==> src/rtl/fetch_queue.sv <==
// Instruction-fetch front end: PC owner, single-outstanding imem requester, DEPTH-entry queue.
// Optional FETCH_BYPASS_EN forwards a returning word straight to decode when the queue is empty.
module fetch_queue #(
  parameter int DATA_W = 16,
  parameter int ADDR_W = 16,
  parameter int DEPTH = 4,
  parameter int INC = 2,
  parameter logic [ADDR_W-1:0] RESET_PC = '0
) (
  input  logic              clk,
  input  logic              rst,
  output logic              imem_req,
  output logic [ADDR_W-1:0] imem_addr,
  input  logic              imem_rdy,
  input  logic              imem_valid,
  input  logic [DATA_W-1:0] imem_data,
  input  logic              redirect,
  input  logic [ADDR_W-1:0] redirect_pc,
  input  logic              halt,
  output logic              dec_valid,
  output logic [DATA_W-1:0] dec_instr,
  output logic [ADDR_W-1:0] dec_pc,
  output logic [ADDR_W-1:0] dec_pc_inc,
  input  logic              dec_ready,
  output logic              busy,
  output logic              err
);

  localparam int PW = $clog2(DEPTH);
  localparam int CW = PW + 1;

  logic [ADDR_W-1:0] pc_q, pc_d;
  logic [ADDR_W-1:0] req_pc_q, req_pc_d;
  logic              out_q, out_d;
  logic              drop_q, drop_d;
  logic              err_q, err_d;
  logic [PW-1:0]     rd_q, rd_d;
  logic [PW-1:0]     wr_q, wr_d;
  logic [CW-1:0]     cnt_q, cnt_d;

  logic [DATA_W-1:0] instr_q [DEPTH];
  logic [ADDR_W-1:0] epc_q [DEPTH];

  logic full, empty, accept, resp, take, byp, push, pop, bad_pc;

  assign full  = (cnt_q == CW'(DEPTH));
  assign empty = (cnt_q == '0);

  assign imem_req  = !rst && !halt && !redirect && !out_q && !full;
  assign imem_addr = pc_q;
  assign accept    = imem_req && imem_rdy;
  assign resp      = imem_valid && out_q;
  assign take      = resp && !drop_q && !redirect;
  assign bad_pc    = (INC == 2) && redirect_pc[0];

  always_comb begin
    byp = 1'b0;
`ifdef FETCH_BYPASS_EN
    byp = take && empty && dec_ready;
`endif
  end

  assign push = take && !byp;
  assign pop  = !empty && dec_ready && !redirect;

  assign dec_valid  = !empty || byp;
  assign dec_instr  = byp ? imem_data : instr_q[rd_q];
  assign dec_pc     = byp ? req_pc_q : epc_q[rd_q];
  assign dec_pc_inc = dec_pc + ADDR_W'(INC);
  assign busy       = out_q;
  assign err        = err_q;

  always_comb begin
    pc_d     = pc_q;
    req_pc_d = req_pc_q;
    out_d    = out_q;
    drop_d   = drop_q;
    err_d    = err_q;
    rd_d     = rd_q;
    wr_d     = wr_q;
    cnt_d    = cnt_q;
    if ((imem_valid && !out_q) || (redirect && bad_pc)) err_d = 1'b1;
    if (redirect) begin
      pc_d  = redirect_pc;
      rd_d  = '0;
      wr_d  = '0;
      cnt_d = '0;
      // a word landing this very edge is simply discarded; otherwise mark it for dropping
      if (out_q) begin
        out_d  = !imem_valid;
        drop_d = !imem_valid;
      end
    end else begin
      if (accept) begin
        pc_d     = pc_q + ADDR_W'(INC);
        req_pc_d = pc_q;
        out_d    = 1'b1;
      end
      if (resp) begin
        out_d  = 1'b0;
        drop_d = 1'b0;
      end
      if (push) wr_d = wr_q + 1'b1;
      if (pop)  rd_d = rd_q + 1'b1;
      cnt_d = cnt_q + CW'(push) - CW'(pop);
    end
  end

  always_ff @(posedge clk) begin
    if (rst) begin
      pc_q     <= RESET_PC;
      req_pc_q <= '0;
      out_q    <= 1'b0;
      drop_q   <= 1'b0;
      err_q    <= 1'b0;
      rd_q     <= '0;
      wr_q     <= '0;
      cnt_q    <= '0;
    end else begin
      pc_q     <= pc_d;
      req_pc_q <= req_pc_d;
      out_q    <= out_d;
      drop_q   <= drop_d;
      err_q    <= err_d;
      rd_q     <= rd_d;
      wr_q     <= wr_d;
      cnt_q    <= cnt_d;
    end
  end

  always_ff @(posedge clk) begin
    if (!rst && push) begin
      instr_q[wr_q] <= imem_data;
      epc_q[wr_q]   <= req_pc_q;
    end
  end

endmodule
==> config.mk <==
export PLATFORM = ihp-sg13g2
export DESIGN_NAME = fetch_queue
export DESIGN_NICKNAME = d
export VERILOG_FILES = /design/src/rtl/fetch_queue.sv
export SDC_FILE = /design/constraint.sdc
export NUM_CORES = 1
export LEC_CHECK = 0
export ABC_CLOCK_PERIOD_IN_PS = 2700
export BUFFER_PORTS_ARGS = -buffer_cell sg13g2_buf_4
export CAP_MARGIN = 0
export CORE_MARGIN = 20
export CORE_UTILIZATION = 35
export DETAILED_ROUTE_END_ITERATION = 16
export PLACE_DENSITY = 0.54
export SLEW_MARGIN = 20
export SYNTH_ARGS = -nofsm -noshare
export SYNTH_HDL_FRONTEND = slang
export SYNTH_SLANG_ARGS = --single-unit
==> constraint.sdc <==
create_clock -name clk -period 2.7 [get_ports clk]
set_input_delay 0.135 -clock clk [delete_from_list [all_inputs] [get_ports clk]]
set_output_delay 0.135 -clock clk [all_outputs]
set_load 0.05 [all_outputs]
==> ihp-sg13g2_excerpts/config.mk <==
# Some lines of ihp-sg13g2/config.mk
# The design's config.mk overrides what is set with ?=.
export DONT_USE_CELLS += \
sg13g2_lgcp_1 \
sg13g2_sighold \
sg13g2_slgcp_1 \
sg13g2_dfrbp_2
export IO_PLACER_V ?= Metal2
export IO_PLACER_H ?= Metal3
export CORE_MARGIN ?= 17.5
export PLACE_DENSITY ?= 0.65
export MIN_ROUTING_LAYER    ?= Metal2
export MAX_ROUTING_LAYER    ?= Metal5
==> ihp-sg13g2_excerpts/tech.lef <==
# Some lines of ihp-sg13g2/lef/sg13g2_tech.lef
LAYER Metal1
  TYPE ROUTING ;
  DIRECTION HORIZONTAL ;
  PITCH 0.42 ;
  WIDTH 0.16 ;
END Metal1
LAYER Metal2
  TYPE ROUTING ;
  DIRECTION VERTICAL ;
  PITCH 0.48 ;
  WIDTH 0.20 ;
END Metal2
LAYER Metal3
  TYPE ROUTING ;
  DIRECTION HORIZONTAL ;
  PITCH 0.42 ;
  WIDTH 0.20 ;
END Metal3
LAYER Metal4
  TYPE ROUTING ;
  DIRECTION VERTICAL ;
  PITCH 0.48 ;
  WIDTH 0.20 ;
END Metal4
LAYER Metal5
  TYPE ROUTING ;
  DIRECTION HORIZONTAL ;
  PITCH 0.42 ;
  WIDTH 0.20 ;
END Metal5
# Some lines of ihp-sg13g2/lef/sg13g2_stdcell.lef
SITE CoreSite
  CLASS CORE ;
  SIZE 0.48 BY 3.78 ;
END CoreSite
==> ihp-sg13g2_excerpts/setRC.tcl <==
# Some lines of ihp-sg13g2/setRC.tcl
# kohm/um and pF/um, for estimates until the routed wires are extracted.
set_layer_rc -layer Metal2 -resistance 2.53519E-03 -capacitance 1.69121E-04
set_layer_rc -layer Metal3 -resistance 1.54329E-03 -capacitance 1.82832E-04
set_layer_rc -layer Metal4 -resistance 6.31424E-04 -capacitance 1.66454E-04
set_layer_rc -layer Metal5 -resistance 6.84051E-04 -capacitance 8.57431E-05
set_wire_rc -signal -resistance 2.07259E-03 -capacitance 1.73072E-04
set_wire_rc -clock -resistance 2.48603E-03 -capacitance 1.44812E-04
==> ihp-sg13g2_excerpts/cells.lib <==
/* Excerpt of the cell library that the flow read, with its values unchanged. Cells: for some kinds
   of gate, the type with the most instances after synthesis (run 1). It also covers part of the
   worst setup path after synthesis (run 1). Some of that path's arcs have their delay table, with
   only the index points near the path's slews and loads. Of an arc's conditions, only those that
   set its delay on the path are kept. Other cells, attributes and tables are omitted. */
/* ihp-sg13g2/lib/sg13g2_stdcell_typ_1p20V_25C.lib */
library (sg13g2_stdcell_typ_1p20V_25C) {
  delay_model : table_lookup;
  capacitive_load_unit (1,pf);
  leakage_power_unit : "1pW";
  time_unit : "1ns";
  voltage_unit : "1V";
  input_threshold_pct_fall : 50;
  input_threshold_pct_rise : 50;
  nom_temperature : 25;
  nom_voltage : 1.2;
  output_threshold_pct_fall : 50;
  output_threshold_pct_rise : 50;
  slew_lower_threshold_pct_fall : 20;
  slew_lower_threshold_pct_rise : 20;
  slew_upper_threshold_pct_fall : 80;
  slew_upper_threshold_pct_rise : 80;
  operating_conditions (sg13g2_stdcell_typ_1p20V_25C) {
    process : 1;
    temperature : 25;
    voltage : 1.2;
  }
  lu_table_template (TIMING_DELAY_7x7ds1) {
    variable_1 : input_net_transition;
    variable_2 : total_output_net_capacitance;
  }
  cell (sg13g2_a21oi_1) {
    area : 9.072;
    cell_leakage_power : 114.477;
    pin (Y) {
      direction : "output";
      function : "!((A1*A2)+B1)";
      max_capacitance : 0.3;
    }
    pin (A1) {
      direction : "input";
      capacitance : 0.00301392;
    }
    pin (A2) {
      direction : "input";
      capacitance : 0.00304949;
    }
    pin (B1) {
      direction : "input";
      capacitance : 0.00287829;
    }
  }
  cell (sg13g2_and4_1) {
    area : 14.5152;
    pin (X) {
      direction : "output";
      function : "(A*B*C*D)";
      max_capacitance : 0.3;
      timing () {
        related_pin : "C";
        timing_sense : positive_unate;
        timing_type : combinational;
        cell_rise (TIMING_DELAY_7x7ds1) {
          index_1 ("0.0186, 0.0966");
          index_2 ("0.001, 0.0234");
          values ( \
            "0.135677, 0.218892", \
            "0.163985, 0.247489" \
          );
        }
      }
    }
    pin (A) {
      direction : "input";
      capacitance : 0.00236977;
    }
    pin (B) {
      direction : "input";
      capacitance : 0.00249579;
    }
    pin (C) {
      direction : "input";
      capacitance : 0.00249119;
    }
    pin (D) {
      direction : "input";
      capacitance : 0.00249915;
    }
  }
  cell (sg13g2_dfrbpq_1) {
    area : 48.9888;
    cell_leakage_power : 510.516;
    pin (Q) {
      direction : "output";
      function : "IQ";
      max_capacitance : 0.3;
    }
    pin (CLK) {
      direction : "input";
      capacitance : 0.00276968;
    }
    pin (D) {
      direction : "input";
      capacitance : 0.00141962;
    }
    pin (RESET_B) {
      direction : "input";
      capacitance : 0.00508666;
    }
    ff (IQ,IQN) {
      clear : "RESET_B'";
      clocked_on : "CLK";
      next_state : "D";
    }
  }
  cell (sg13g2_mux2_1) {
    area : 18.144;
    cell_leakage_power : 246.339;
    pin (X) {
      direction : "output";
      function : "(!S*A0)+(S*A1)";
      max_capacitance : 0.3;
    }
    pin (A0) {
      direction : "input";
      capacitance : 0.00278055;
    }
    pin (A1) {
      direction : "input";
      capacitance : 0.00288461;
    }
    pin (S) {
      direction : "input";
      capacitance : 0.00505031;
    }
  }
  cell (sg13g2_mux4_1) {
    area : 38.1024;
    pin (X) {
      direction : "output";
      function : "(A0*(!S0*!S1))+(A1*(S0*!S1))+(A2*(!S0*S1))+(A3*(S0*S1))";
      max_capacitance : 0.3;
      timing () {
        related_pin : "S0";
        timing_sense : negative_unate;
        timing_type : combinational;
        when : "(A2 * !A3 * S1)";
        cell_rise (TIMING_DELAY_7x7ds1) {
          index_1 ("0.0186, 0.0966");
          index_2 ("0.039, 0.0648, 0.108");
          values ( \
            "0.301511, 0.373926, 0.494211", \
            "0.338883, 0.411314, 0.532334" \
          );
        }
      }
    }
    pin (A0) {
      direction : "input";
      capacitance : 0.0027824;
    }
    pin (A1) {
      direction : "input";
      capacitance : 0.00275974;
    }
    pin (A2) {
      direction : "input";
      capacitance : 0.00278105;
    }
    pin (A3) {
      direction : "input";
      capacitance : 0.00284281;
    }
    pin (S0) {
      direction : "input";
      capacitance : 0.00824878;
    }
    pin (S1) {
      direction : "input";
      capacitance : 0.00501805;
    }
  }
  cell (sg13g2_nand2_1) {
    area : 7.2576;
    cell_leakage_power : 81.2456;
    pin (Y) {
      direction : "output";
      function : "!(A*B)";
      max_capacitance : 0.3;
    }
    pin (A) {
      direction : "input";
      capacitance : 0.00288593;
    }
    pin (B) {
      direction : "input";
      capacitance : 0.00297812;
    }
  }
  cell (sg13g2_nor2_1) {
    area : 7.2576;
    pin (Y) {
      direction : "output";
      function : "!(A+B)";
      max_capacitance : 0.3;
      timing () {
        related_pin : "A";
        timing_sense : negative_unate;
        timing_type : combinational;
        cell_rise (TIMING_DELAY_7x7ds1) {
          index_1 ("0.0966, 0.174");
          index_2 ("0.001, 0.0234, 0.039");
          values ( \
            "0.0656106, 0.20404, 0.294121", \
            "0.078468, 0.231196, 0.322426" \
          );
        }
      }
    }
    pin (A) {
      direction : "input";
      capacitance : 0.00304068;
    }
    pin (B) {
      direction : "input";
      capacitance : 0.00291906;
    }
  }
  cell (sg13g2_xor2_1) {
    area : 14.5152;
    pin (X) {
      direction : "output";
      function : "(A^B)";
      max_capacitance : 0.3;
      timing () {
        related_pin : "B";
        timing_sense : positive_unate;
        timing_type : combinational;
        when : "!A";
        cell_rise (TIMING_DELAY_7x7ds1) {
          index_1 ("0.0186, 0.0966, 0.174");
          index_2 ("0.0234, 0.039, 0.0648");
          values ( \
            "0.203347, 0.292217, 0.440351", \
            "0.236836, 0.326459, 0.474968", \
            "0.258204, 0.347816, 0.496313" \
          );
        }
      }
    }
    pin (A) {
      direction : "input";
      capacitance : 0.00574527;
    }
    pin (B) {
      direction : "input";
      capacitance : 0.00513561;
    }
  }
}
-- After elaboration in Yosys (flattened, before gate mapping)
Memory sizes are Yosys's and may differ from the RTL's. A register that Yosys moved wholly into a read port is not among the register bits.
Index checks and enable logic that the tools add are counted.
- register bits after elaboration: 42
- output and inout bits: 68
- latch bits: 0
- word-level logic and storage cells: 63
- memories kept: 2
- bits in writable memories: 128
- input port bits: 39
- bits in read-only memories: 0
- memories (memory ; words ; bits a word ; rd ports ; clocked after Yosys merged registers in ; wr ports ; RTL line ; source):
    epc_q ; 4 ; 16 ; 1 ; 1 ; 1 ; 42 ; logic [ADDR_W-1:0] epc_q [DEPTH];
    instr_q ; 4 ; 16 ; 1 ; 1 ; 1 ; 41 ; logic [DATA_W-1:0] instr_q [DEPTH];
- reduce and logical (&&, ||, !) cells: 29
- equal/unequal tests: 2
- $lt $le $gt $ge: 0
- shift operators: 0
- bitwise operators: 1
- mux-type cells: 15
- multipliers: 0
- add/sub/neg operators: 6
- divide/modulo/power cells: 0
- operators with widths (cell ; number):
    $add 16x2->16 const B ; 2
    $mux 16 ; 2
    $logic_and 1x1->1 ; 13
    $mux 1 ; 9
    $logic_not 1->1 ; 8
    $mux 2 ; 4
    $add 2x1->2 const B ; 2
    $reduce_and 2->1 ; 2
    $reduce_bool 2->1 ; 2
    $add 3x1->3 ; 1
    $eq 3x3->1 const B ; 1
    $logic_not 3->1 ; 1
    $reduce_bool 3->1 ; 1
    $sub 3x1->3 ; 1
    $ne 2x1->1 const B ; 1
    $reduce_or 2->1 ; 1
    $logic_or 1x1->1 ; 1
    $not 1->1 ; 1

-- Logic depth before layout (Yosys ltp)
Gate-level depths: netlist (run 1).
- depth in word-level cells: 9
- depth in mapped cells: 9

-- Worst setup path before layout (run 1)
OpenSTA, ideal clock, no wires.
- kind: register -> output
- start point: register with a tool-made name
- end point: output dec_pc_inc[15]
- slack: 787 ps
- stages on the path, launching flop included: 9
- arrival: 1778 ps
- required time: 2565 ps
- path buffers: 2
- path through: dfrbpq_1 -> buf_16 -> mux4_1 -> and4_2 -> and4_1 -> buf_8 -> nand3_1 -> nor2_1 -> xor2_1
- RTL lines (item ; RTL line ; source):
    end: declaration ; 23 ; output logic [ADDR_W-1:0] dec_pc_inc,

-- The excerpt's cells in the synthesized netlist (run 1)
- instances and area (cell type ; number ; total area (um2)):
    dfrbpq_1 ; 172 ; 8426.1
    mux2_1 ; 128 ; 2322.4
    nand2_1 ; 51 ; 370.1
    a21oi_1 ; 37 ; 335.7
    mux4_1 ; 32 ; 1219.3
    nor2_1 ; 23 ; 166.9
    xor2_1 ; 8 ; 116.1
    and4_1 ; 4 ; 58.1
    types not in the excerpt (24) ; 136 ; 1467.7
    total ; 591 ; 14482.4

-- Slew, load and delay along the worst setup path after synthesis (run 1)
OpenSTA, ideal clock, no wires.
- kind: register -> output
- clock arrival at the launching flip-flop: 0.0000 ns
- arcs (cell type ; arc ; edge in and out ; input slew (ns) ; output load (pF) ; arc delay (ns)):
    dfrbpq_1 ; CLK -> Q ; rise -> fall ; 0.0000 ; 0.0168 ; 0.1839
    buf_16 ; A -> X ; fall -> fall ; 0.0597 ; 0.0434 ; 0.0903
    mux4_1 ; S0 -> X ; fall -> rise ; 0.0254 ; 0.0640 ; 0.3748
    and4_2 ; D -> X ; rise -> rise ; 0.2713 ; 0.0108 ; 0.2618
    and4_1 ; C -> X ; rise -> rise ; 0.0629 ; 0.0087 ; 0.1804
    buf_8 ; A -> X ; rise -> rise ; 0.0657 ; 0.0176 ; 0.0852
    nand3_1 ; C -> Y ; rise -> fall ; 0.0246 ; 0.0110 ; 0.1196
    nor2_1 ; A -> Y ; fall -> rise ; 0.1479 ; 0.0052 ; 0.1020
    xor2_1 ; B -> X ; rise -> rise ; 0.0750 ; 0.0500 ; 0.3803
- arrival: 1.7784 ns
- required time: 2.5650 ns
- slack: 0.7866 ns

==> summary.md, run 1 <==
| Metric | Value |
|---|---|
| Outcome | `finished, violations left` |
| Failing checks | `max-fanout violations` |
| CTS tree | `built` |
| Slowest-stage cell, CP | `dfrbpq_1` |
| Mapped cell area | `14,480 um2` |
| ANT cells | `0` |
| Placement Setup Slack | `approximately 660 ps` |
| Total track usage | `approximately 6.3%` |
| First-pass GRT wire length | `42,290 um` |
| Pin slew with the least headroom to its limit | `562.5 ps` |
| Data required, critical path | `roughly 2600 ps` |
| P&R area growth vs syn | `33.09%` |
| Final Skew | `7.042 ps` |
| Yosys warns | `1` |
| Metal2 Wirelength | `14,540 um` |
| Peak supply drop | `3.022 mV` |
| Critical Path AT | `2260 ps` |
| CTS max path bufs | `3` |
| Final Non-Filler Cells | `between 900 and 1k` |
| Yosys cell types | `32` |
| Post-route cell area | `19,270 um2` |
| Share of cells above drive strength 1 | `between 10% and 20%` |
| Worst Path Max Fanout | `8` |
| Via count | `5,212` |
| Clock-pin slew of the registers on the worst-case setup and hold paths | `roughly 30 ps` |
| Dpl hpwl | `21,250 um` |
| Critical Path, Cell by Cell | `buf_2 -> mux4_1 -> and2_1 -> and4_1 -> nand3_1 -> nor2_1 -> xor2_1 -> buf_4` |
| IO Count | `107` |
| Core area | `40,680 um2` |
| Final worst path period share | `between 80% and 90%` |
| Worst Slack Setup Final | `308.0 ps` |
| TritonRoute pass-1 iters | `4` |
| Fmax | `around 0.42 GHz` |
| CP endpoint kind | `output pin` |
| Maxcap violations | `0` |
| N_taps | `0` |
| Final worst path period need | `2392 ps` |
| Area post-placement | `about 17,000 um2` |
| Gate count of the mapped netlist | `around 590` |
| FF+latch count, synth | `between 150 and 200` |
| Hold Vio Cnt, Final | `0` |
| Total Neg Setup Slack | `0 ps` |
| Setup Crit Path Kind | `flop to output pin` |
| Die Span Y | `243.4 um` |
| Die ar. | `59,250 um2` |
| CTS Buf Count | `slightly below 50` |
| Clk Latency, worst-skew pair | `between 300 and 400 ps` |
| Total Power | `6.449 mW` |
| Final net count | `996` |
| Root buf cell | `buf_8` |
| Final Util | `47.38%` |
| Placer Congestion | `0.5275` |
| Vias in the first global route | `5,931` |
| Ys flop type | `dfrbpq_1` |
| Largest net degree at the start of global routing | `17` |
| Post-CTS Repair Setup Buffers | `0` |
| RSZ-0062 raised after global routing | `false` |
| Final slew viol count | `0` |
| DRC violations left | `0` |
| Worst Path Buf+Inv | `2` |
| Resize count post-CTS | `0` |
| Post-Syn Area per Cell | `24.51 um2` |
| Max-fanout violation count | `1` |
| Cells after DPL | `872` |
| Detailed Route Iter0 Violations | `151` |
| Power per cell area | `between 300 and 400 nW/um2` |
| Clock sink count | `172` |
| Vias per std cell | `5.390` |
| Slowest stage delay, CP | `about 400 ps` |
| Final WL | `27,620 um` |
| Gr ovfl total | `0` |
| Final number of setup-violating endpoints | `0` |
| Initial antenna violation count | `0` |
| Hold Slack | `roughly 28 ps` |
| Area fraction in and, or, nand and nor cells after synthesis | `7.517%` |
| Slew headroom | `77.57%` |
| Critical Path Source Type | `flop` |
| Wire length per cell | `28.56 um` |
| Cell Rows | `53` |
| Family with the most delay on the worst path | `simple AND/OR/NAND/NOR gates` |
| Post-synthesis sequential area ratio | `slightly below 60%` |
| DRT antenna net count | `0` |
| Mux cell area share after synthesis | `24.46%` |
| H-tree depth | `5` |
| Leak | `between 1000 and 1500 nW` |
| Initial Utilization | `a little over a third` |
| Wire length on Metal4 | `342 um` |
| Port Buffers | `around 110` |
| Metal3 routed WL | `about 13,000 um` |
| Hold WC Path Type | `input port to flop` |
| Combinational family with the most area after synthesis | `multiplexers` |
| Compound-Gate Fraction of Synth Area | `3.570%` |
| XOR/XNOR Fraction of Synth Area | `2.606%` |
| Die width | `243.4 um` |
[cell type report]
cell class | instances | area, um2
clock buffers | 49 | 1504
clock inverters | 12 | 65.32
fillers | 2258 | 21400
inverters | 14 | 78.02
multi-input cells | 364 | 5525
flip-flops and latches | 172 | 8426
tie cells | 172 | 1248
repair buffers | 184 | 2428
[Yosys cell counts, types with 2 or more instances]
master | instances | area (um2)
nor4_2 | 4 | 87.09
nand2_1 | 51 | 370.1
nand4_1 | 4 | 43.55
nor2b_1 | 2 | 18.14
buf_2 | 19 | 172.4
and2_1 | 7 | 63.50
o21ai_1 | 12 | 108.9
and3_1 | 4 | 50.80
a21o_1 | 2 | 25.40
xnor2_1 | 18 | 261.3
buf_1 | 14 | 101.6
mux4_1 | 32 | 1219
nand2b_1 | 4 | 36.29
dfrbpq_1 | 172 | 8426
and4_1 | 4 | 58.06
xor2_1 | 8 | 116.1
inv_1 | 13 | 70.76
buf_4 | 4 | 58.06
nand3_1 | 7 | 63.50
mux2_1 | 128 | 2322
buf_16 | 2 | 90.72
nor3_1 | 10 | 90.72
a21oi_1 | 37 | 335.7
nor2_1 | 23 | 166.9
a22oi_1 | 3 | 32.55
[cells by family (layout without fill, tap and decap cells)]
kind of cell / count (synthesis) / in the layout
AO/OA/AOI/OAI: 55 / 55
XOR/XNOR: 26 / 26
buffers and inverters: 54 / 259
flip-flops: 172 / 172
multiplexers: 160 / 160
other: 1 / 172
AND/OR/NAND/NOR: 123 / 123
[worst min-delay path: cells and delay by family]
| family | cells | cell delay, ps |
|---|---|---|
| buf+inv | 2 | 120 |
| simple gates | 1 | 40 |
| compound gates | 1 | 60 |
[report_power, final]
part	switching (mW)	internal [mW]
clock network	0.835	1.77
logic	0.168	0.142
registers	0.0246	3.51
total	1.03	5.42
[layout by cell type, fill, tap and decap left out, drive strengths merged]
cell,n
nand2,51
or4,1
a22oi,3
nand3,7
nor3,10
tiehi,172
and3,4
or2,1
a21oi,38
dlygate4sd3,34
and4,5
nand2b,4
and2,7
dfrbpq,172
a21o,2
nor4,4
mux4,32
xor2,8
buf,199
o21ai,12
nor2,23
nor2b,2
inv,26
mux2,128
nand4,4
xnor2,18
[worst paths after layout]
| check | start | to | slack [ps] | cells past startpoint |
|---|---|---|---|---|
| worst min register to register | epc_q[2][9] | epc_q[2][9] | 320 | 1 |
| worst min-delay path | redirect | imem_addr[0] | 30 | 4 |
| worst max-delay path | flop | dec_pc_inc[15] | 310 | 8 |
| worst max register to register | imem_addr[1] | imem_addr[14] | 960 | 7 |
[state kept, by name, summed over array words and instances (netlist names), 2 cells and up, named ones only]
signal,count
epc_q,64
instr_q,64
imem_addr,16
req_pc_q,16
cnt_q,3
rd_q,2
wr_q,2
[routing by layer]
layer	global-route usage (%)	part of all wire, %	vias up
Metal3	10.48	46	43
Metal5	0	0.0036	-
Metal4	0	1.2	2
Metal2	15.30	53	2317
Metal1	-	-	2850
[what timing repair did]
action,4_1_cts,5_1_grt
hold buffers,34,0
endpoints found under the setup margin,0,0
hold endpoints to repair,82,0
(Power assumes the default switching activity.)
==> inputs of run 2 (changes only) <==
CORE_ASPECT_RATIO = 1.2   (was not set)
==> run 2 against run 1 <==
The run still ends with max-fanout violations unresolved. Routed wire length shrank 1.7%. Maximum frequency grew 1.4%. Cell count grew 0.31%. Sequential cell count is the same. Highest routed layer unchanged.
==> summary.md, run 2 (synthesized netlist as in run 1, its figures left out) <==
| Metric | Value |
|---|---|
| CP endpoint kind | `output pin` |
| Slew headroom | `78.32% (+0.75 points)` |
| Critical Path Source Type | `flop` |
| CTS tree | `built` |
| DRC violations left | `0 (unchanged)` |
| ANT cells | `0 (unchanged)` |
| Data required, critical path | `2570 ps (about the same)` |
| Filler cells | `2,258 (unchanged)` |
| Outcome | `finished, violations left` |
| Hold Vio Cnt, Final | `0 (unchanged)` |
| Total track usage | `6.173% (-0.15 points)` |
| Share of cells above drive strength 1 | `17.32% (-0.26 points)` |
| Dpl hpwl | `20,770 um (-2.3%)` |
| Die width | `225.7 um (-7.3%)` |
| Initial Utilization | `35.65% (+0.049 points)` |
| R2R Setup Slk | `960 ps (about the same)` |
| Vias per std cell | `5.449 (+1.1%)` |
| Placement Setup Slack | `697.2 ps (+32.95 ps)` |
| Core area | `40,620 um2 (-0.14%)` |
| Resize count post-CTS | `0 (unchanged)` |
| Critical Path, Cell by Cell | `buf_1 -> buf_2 -> mux4_1 -> and3_1 -> nand3_1 -> nor2_1 -> xor2_1 -> buf_4` |
| DRT antenna net count | `0 (unchanged)` |
| IO Count | `107 (unchanged)` |
| Failing checks | `max-fanout violations` |
| Final net count | `999 (+0.30%)` |
| Max-fanout violation count | `1 (unchanged)` |
| Slowest stage delay, CP | `340 ps (-60 ps)` |
| Slowest-stage cell, CP | `dfrbpq_1` |
| Port Buffers | `106 (unchanged)` |
| Final worst path period share | `87.37% (-1.2 points)` |
| Wire length on Metal4 | `259 um (-24%)` |
| Worst Path Buf+Inv | `3 (+1)` |
| Clock sink count | `172 (unchanged)` |
| Leading cell types in the layout, fill and taps excluded | `172 x dfrbpq_1, 172 x tiehi, 128 x mux2_1` |
| Die Span Y | `262.8 um (+8.0%)` |
| Leak | `1469 nW (-0.45%)` |
| N_taps | `0 (unchanged)` |
| Final slew viol count | `0 (unchanged)` |
| Largest regs | `epc_q (64), instr_q (64)` |
| Setup Crit Path Kind | `flop to output pin` |
| Clk Latency, worst-skew pair | `370 ps (about the same)` |
| RSZ-0062 raised after global routing | `false` |
| First-pass GRT wire length | `42,050 um (-0.56%)` |
| Fmax | `0.4239 GHz (+1.4%)` |
| Worst Path Max Fanout | `8 (unchanged)` |
| Metal2 Wirelength | `14,760 um (+1.5%)` |
| Hold WC Path Type | `input port to flop` |
| Metal3 routed WL | `12,130 um (-4.7%)` |
| Placer Congestion | `0.5567 (+5.5%)` |
| Die ar. | `59,320 um2 (+0.12%)` |
| Final number of setup-violating endpoints | `0 (unchanged)` |
| Critical Path AT | `2220 ps (-40 ps)` |
| Final Skew | `6.555 ps (-0.4874 ps)` |
| P&R area growth vs syn | `33.27%` |
| Final WL | `27,150 um (-1.7%)` |
| Worst Slack Setup Final | `341.0 ps (+32.92 ps)` |
| Gr ovfl total | `0 (unchanged)` |
| Vias in the first global route | `5,907 (-0.40%)` |
| CTS max path bufs | `3 (unchanged)` |
| Maxcap violations | `0 (unchanged)` |
| Root buf cell | `buf_8` |
| Final worst path period need | `2359 ps (-32.92 ps)` |
| Cell Rows | `58 (+9.4%)` |
| Clock-pin slew of the registers on the worst-case setup and hold paths | `30 ps (about the same)` |
| Wire length per cell | `27.99 um (-2.0%)` |
| H-tree depth | `5 (unchanged)` |
| TritonRoute pass-1 iters | `4 (unchanged)` |
| Detailed Route Iter0 Violations | `197 (+30%)` |
| Power per cell area | `333.8 nW/um2 (-0.25%)` |
| CTS Buf Count | `49 (unchanged)` |
| Pin slew with the least headroom to its limit | `543.7 ps (-18.87 ps)` |
| Initial antenna violation count | `0 (unchanged)` |
| Total Neg Setup Slack | `0 ps (unchanged)` |
| Peak supply drop | `5.021 mV (+66%)` |
| Via count | `5,286 (+1.4%)` |
| Family with the most delay on the worst path | `buffers and inverters` |
| Largest net degree at the start of global routing | `17 (unchanged)` |
==> run 2: cell count changes in the layout (fill, tap and decap cells not counted), sizes merged <==
cell	change
dlygate4sd3	+1
buf	+2
==> run 2: worst paths after layout <==
check | startpoint | end | cells after the start
max | flop | dec_pc_inc[14] | 8
min | redirect_pc[11] | imem_addr[11] | 3
max reg2reg | busy | epc_q[3][11] | 5
min reg2reg | epc_q[2][13] | epc_q[2][13] | 1
==> run 2: what timing repair did <==
item                                    CTS  global route
endpoints found under the setup margin    0             0
hold buffers                             34             1
hold endpoints to repair                 80             1
setup buffers                             0             0
==> run 2: metrics by stage <==
| stage | cells | util (%) | area (um2) | total power [mW] | hold WS [ps] |
|---|---|---|---|---|---|
| 2_1_floorplan | 762 | - | 15720 | 3.723 | 244.9 |
| 3_3_place_gp | 874 | 42.25 | 17160 | 3.837 | 284.3 |
| 3_5_place_dp | 874 | 42.25 | 17160 | 3.841 | 290.3 |
| 4_1_cts | 969 | 47.48 | 19290 | 6.484 | 1.315 |
| 5_1_grt | 970 | 47.52 | 19300 | 6.629 | 12.58 |
| 6_report | 970 | 47.52 | 19300 | 6.442 | 41.11 |
==> run 2: tightest hold or removal path, cell delays in order <==
cell	delay [ps]
buf_4	60
o21ai_1	90
a21oi_1	50
==> run 2: final cells by class <==
| type | instances | area, um2 | share of cell area [%] |
|---|---|---|---|
| Inverter | 14 | 78.02 | 0.4042 |
| Sequential cell | 172 | 8426 | 43.65 |
| Timing Repair Buffer | 187 | 2455 | 12.72 |
| Clock inverter | 12 | 65.32 | 0.3384 |
| Multi-Input combinational cell | 364 | 5525 | 28.62 |
| Tie cell | 172 | 1248 | 6.467 |
| Clock buffer | 49 | 1504 | 7.793 |
==> run 2: report_power, final <==
part | switching, mW | internal (mW)
clock network | 0.827 | 1.77
registers | 0.0240 | 3.51
logic | 0.169 | 0.143
total | 1.02 | 5.42
==> run 2: metal layers <==
| metal | global-route usage, % | part of all wire, % |
|---|---|---|
| Metal2 | 15.50 | 54 |
| Metal3 | 9.811 | 45 |
| Metal4 | 0 | 0.95 |
| Metal5 | 0 | 0.022 |
==> inputs of run 3 (changes only) <==
SETUP_SLACK_MARGIN = 0.5   (was not set)
SKIP_LAST_GASP = 1   (was not set)
==> run 3 against run 2 <==
The run still ends with max-fanout violations unresolved. Routed wire length up 0.12%. Maximum frequency up 15%. Clock-buffer cell count unchanged. Largest power group unchanged. Highest routed layer unchanged.
==> summary.md, run 3 (synthesized netlist as in run 1, its figures left out) <==
| Metric | Value |
|---|---|
| Outcome | `finished, violations left` |
| Failing checks | `max-fanout violations` |
| Largest regs | `epc_q (64), instr_q (64)` |
| Leading cell types in the layout, fill and taps excluded | `172 x tiehi, 170 x dfrbpq_1, 128 x mux2_1` |
| Slew headroom | `78.24% (-0.082 points)` |
| Critical Path Source Type | `flop` |
| Dpl hpwl | `20,770 um (unchanged)` |
| Largest net degree at the start of global routing | `17 (unchanged)` |
| Vias per std cell | `5.419 (-0.55%)` |
| Hold Slack | `40.54 ps (-0.5682 ps)` |
| Die width | `225.7 um (unchanged)` |
| Hold Path Origin | `redirect_pc[11]` |
| DRT antenna net count | `0 (unchanged)` |
| Leak | `1466 nW (-0.20%)` |
| Clock-pin slew of the registers on the worst-case setup and hold paths | `30 ps (about the same)` |
| Worst Path Max Fanout | `8 (unchanged)` |
| Final Skew | `6.196 ps (-0.3589 ps)` |
| Peak supply drop | `5.021 mV (about the same)` |
| Gr ovfl total | `0 (unchanged)` |
| Clk Latency, worst-skew pair | `370 ps (about the same)` |
| Data required, critical path | `2570 ps (about the same)` |
| N_taps | `0 (unchanged)` |
| Clock sink count | `172 (unchanged)` |
| Root buf cell | `buf_8` |
| Worst Slack Setup Final | `653.8 ps (+312.8 ps)` |
| Final number of setup-violating endpoints | `0 (unchanged)` |
| RSZ-0062 raised after global routing | `false` |
| Final net count | `1,004 (+0.50%)` |
| CTS max path bufs | `3 (unchanged)` |
| Pin slew with the least headroom to its limit | `545.7 ps (+2.043 ps)` |
| Hold Vio Cnt, Final | `0 (unchanged)` |
| Final worst path period share | `75.79% (-12 points)` |
| Initial antenna violation count | `0 (unchanged)` |
| Max-fanout violation count | `1 (unchanged)` |
| Core area | `40,620 um2 (unchanged)` |
| Placement Setup Slack | `697.2 ps (unchanged)` |
| H-tree depth | `5 (unchanged)` |
| CTS tree | `built` |
| Share of cells above drive strength 1 | `17.64% (+0.32 points)` |
| Total track usage | `6.175% (about the same)` |
| Hold WC Path Type | `input port to flop` |
| IO Count | `107 (unchanged)` |
| Critical Path AT | `1910 ps (-310 ps)` |
| Total Power | `6.444 mW (about the same)` |
| Power per cell area | `332.7 nW/um2 (-0.33%)` |
| CP endpoint kind | `output pin` |
| Commonest non-fill, non-tap cell in the layout | `tiehi` |
| Die ar. | `59,320 um2 (unchanged)` |
| Via count | `5,284 (-0.038%)` |
| Final slew viol count | `0 (unchanged)` |
| Setup Crit Path Kind | `flop to output pin` |
| TritonRoute pass-1 iters | `4 (unchanged)` |
| Die Span Y | `262.8 um (unchanged)` |
| Port Buffers | `106 (unchanged)` |
| Detailed Route Iter0 Violations | `202 (+2.5%)` |
| Vias in the first global route | `5,920 (+0.22%)` |
| P&R area growth vs syn | `33.75%` |
| Final WL | `27,190 um (+0.12%)` |
| First-pass GRT wire length | `42,080 um (about the same)` |
| CTS Buf Count | `49 (unchanged)` |
| Initial Utilization | `35.65% (unchanged)` |
| ANT cells | `0 (unchanged)` |
| Reg-to-reg startpoint | `busy` |
| Wire length per cell | `27.88 um (-0.39%)` |
| Cell Rows | `58 (unchanged)` |
| Placer Congestion | `0.5567 (unchanged)` |
| Total Neg Setup Slack | `0 ps (unchanged)` |
| Maxcap violations | `0 (unchanged)` |
| DRC violations left | `0 (unchanged)` |
| Final worst path period need | `2046 ps (-312.8 ps)` |
| Fmax | `0.4887 GHz (+15%)` |
[run 3: changes by cell type in the layout (fill, tap and decap cells not counted), sizes merged]
cell | previous run | this run
buf | 201 | 206
[run 3: final cells by class]
| cell class | instances | area [um2] |
|---|---|---|
| sequential | 172 | 8430 |
| inverter | 14 | 78.02 |
| clock inverter | 12 | 65.32 |
| fill | 2254 | 21250 |
| timing repair buffer | 192 | 2518 |
| multi-input combinational | 364 | 5527 |
| tie | 172 | 1248 |
| clock buffer | 49 | 1504 |
[run 3: power breakdown]
part           switching (mW)  total (mW)  internal (mW)
Clock                   0.828        2.60           1.77
Sequential             0.0242        3.53           3.51
Combinational           0.169       0.312          0.143
[run 3: repair_timing]
item | 4_1_cts | 5_1_grt
endpoints found under the setup margin | 3 | 2
setup buffers | 2 | 3
pin swaps | 0 | 2
hold buffers | 34 | 1
gates resized for setup | 6 | 2
hold endpoints to repair | 80 | 1
[run 3: worst paths after layout]
path                                        to  slack, ps  cells past startpoint
worst max-delay path            dec_pc_inc[14]        650                      8
worst min-delay path             imem_addr[11]         40                      3
worst max register to register   instr_q[0][4]        960                      6
worst min register to register    epc_q[2][13]        310                      1
[run 3: critical path, cell delays in order (launching register included)]
cell      delay [ps]
dfrbpq_2         240
buf_8            120
mux4_1           160
and4_2           250
and4_2           250
nand3_1          150
nor2_1           100
xor2_1           130
buf_4            150
[run 3: stage by stage]
step	utilization, %	area [um2]	std cells
2_1_floorplan	-	15720	762
3_3_place_gp	42.25	17160	874
3_5_place_dp	42.25	17160	874
4_1_cts	47.56	19320	971
5_1_grt	47.69	19370	975
6_report	47.69	19370	975
[run 3: per-layer routing]
metal	global-route usage, %	wire length [um]	vias to the layer above
Metal1	-	-	2872
Metal2	15.49	14810	2367
Metal3	9.829	12130	43
Metal4	0	239	2
Metal5	0	6	-
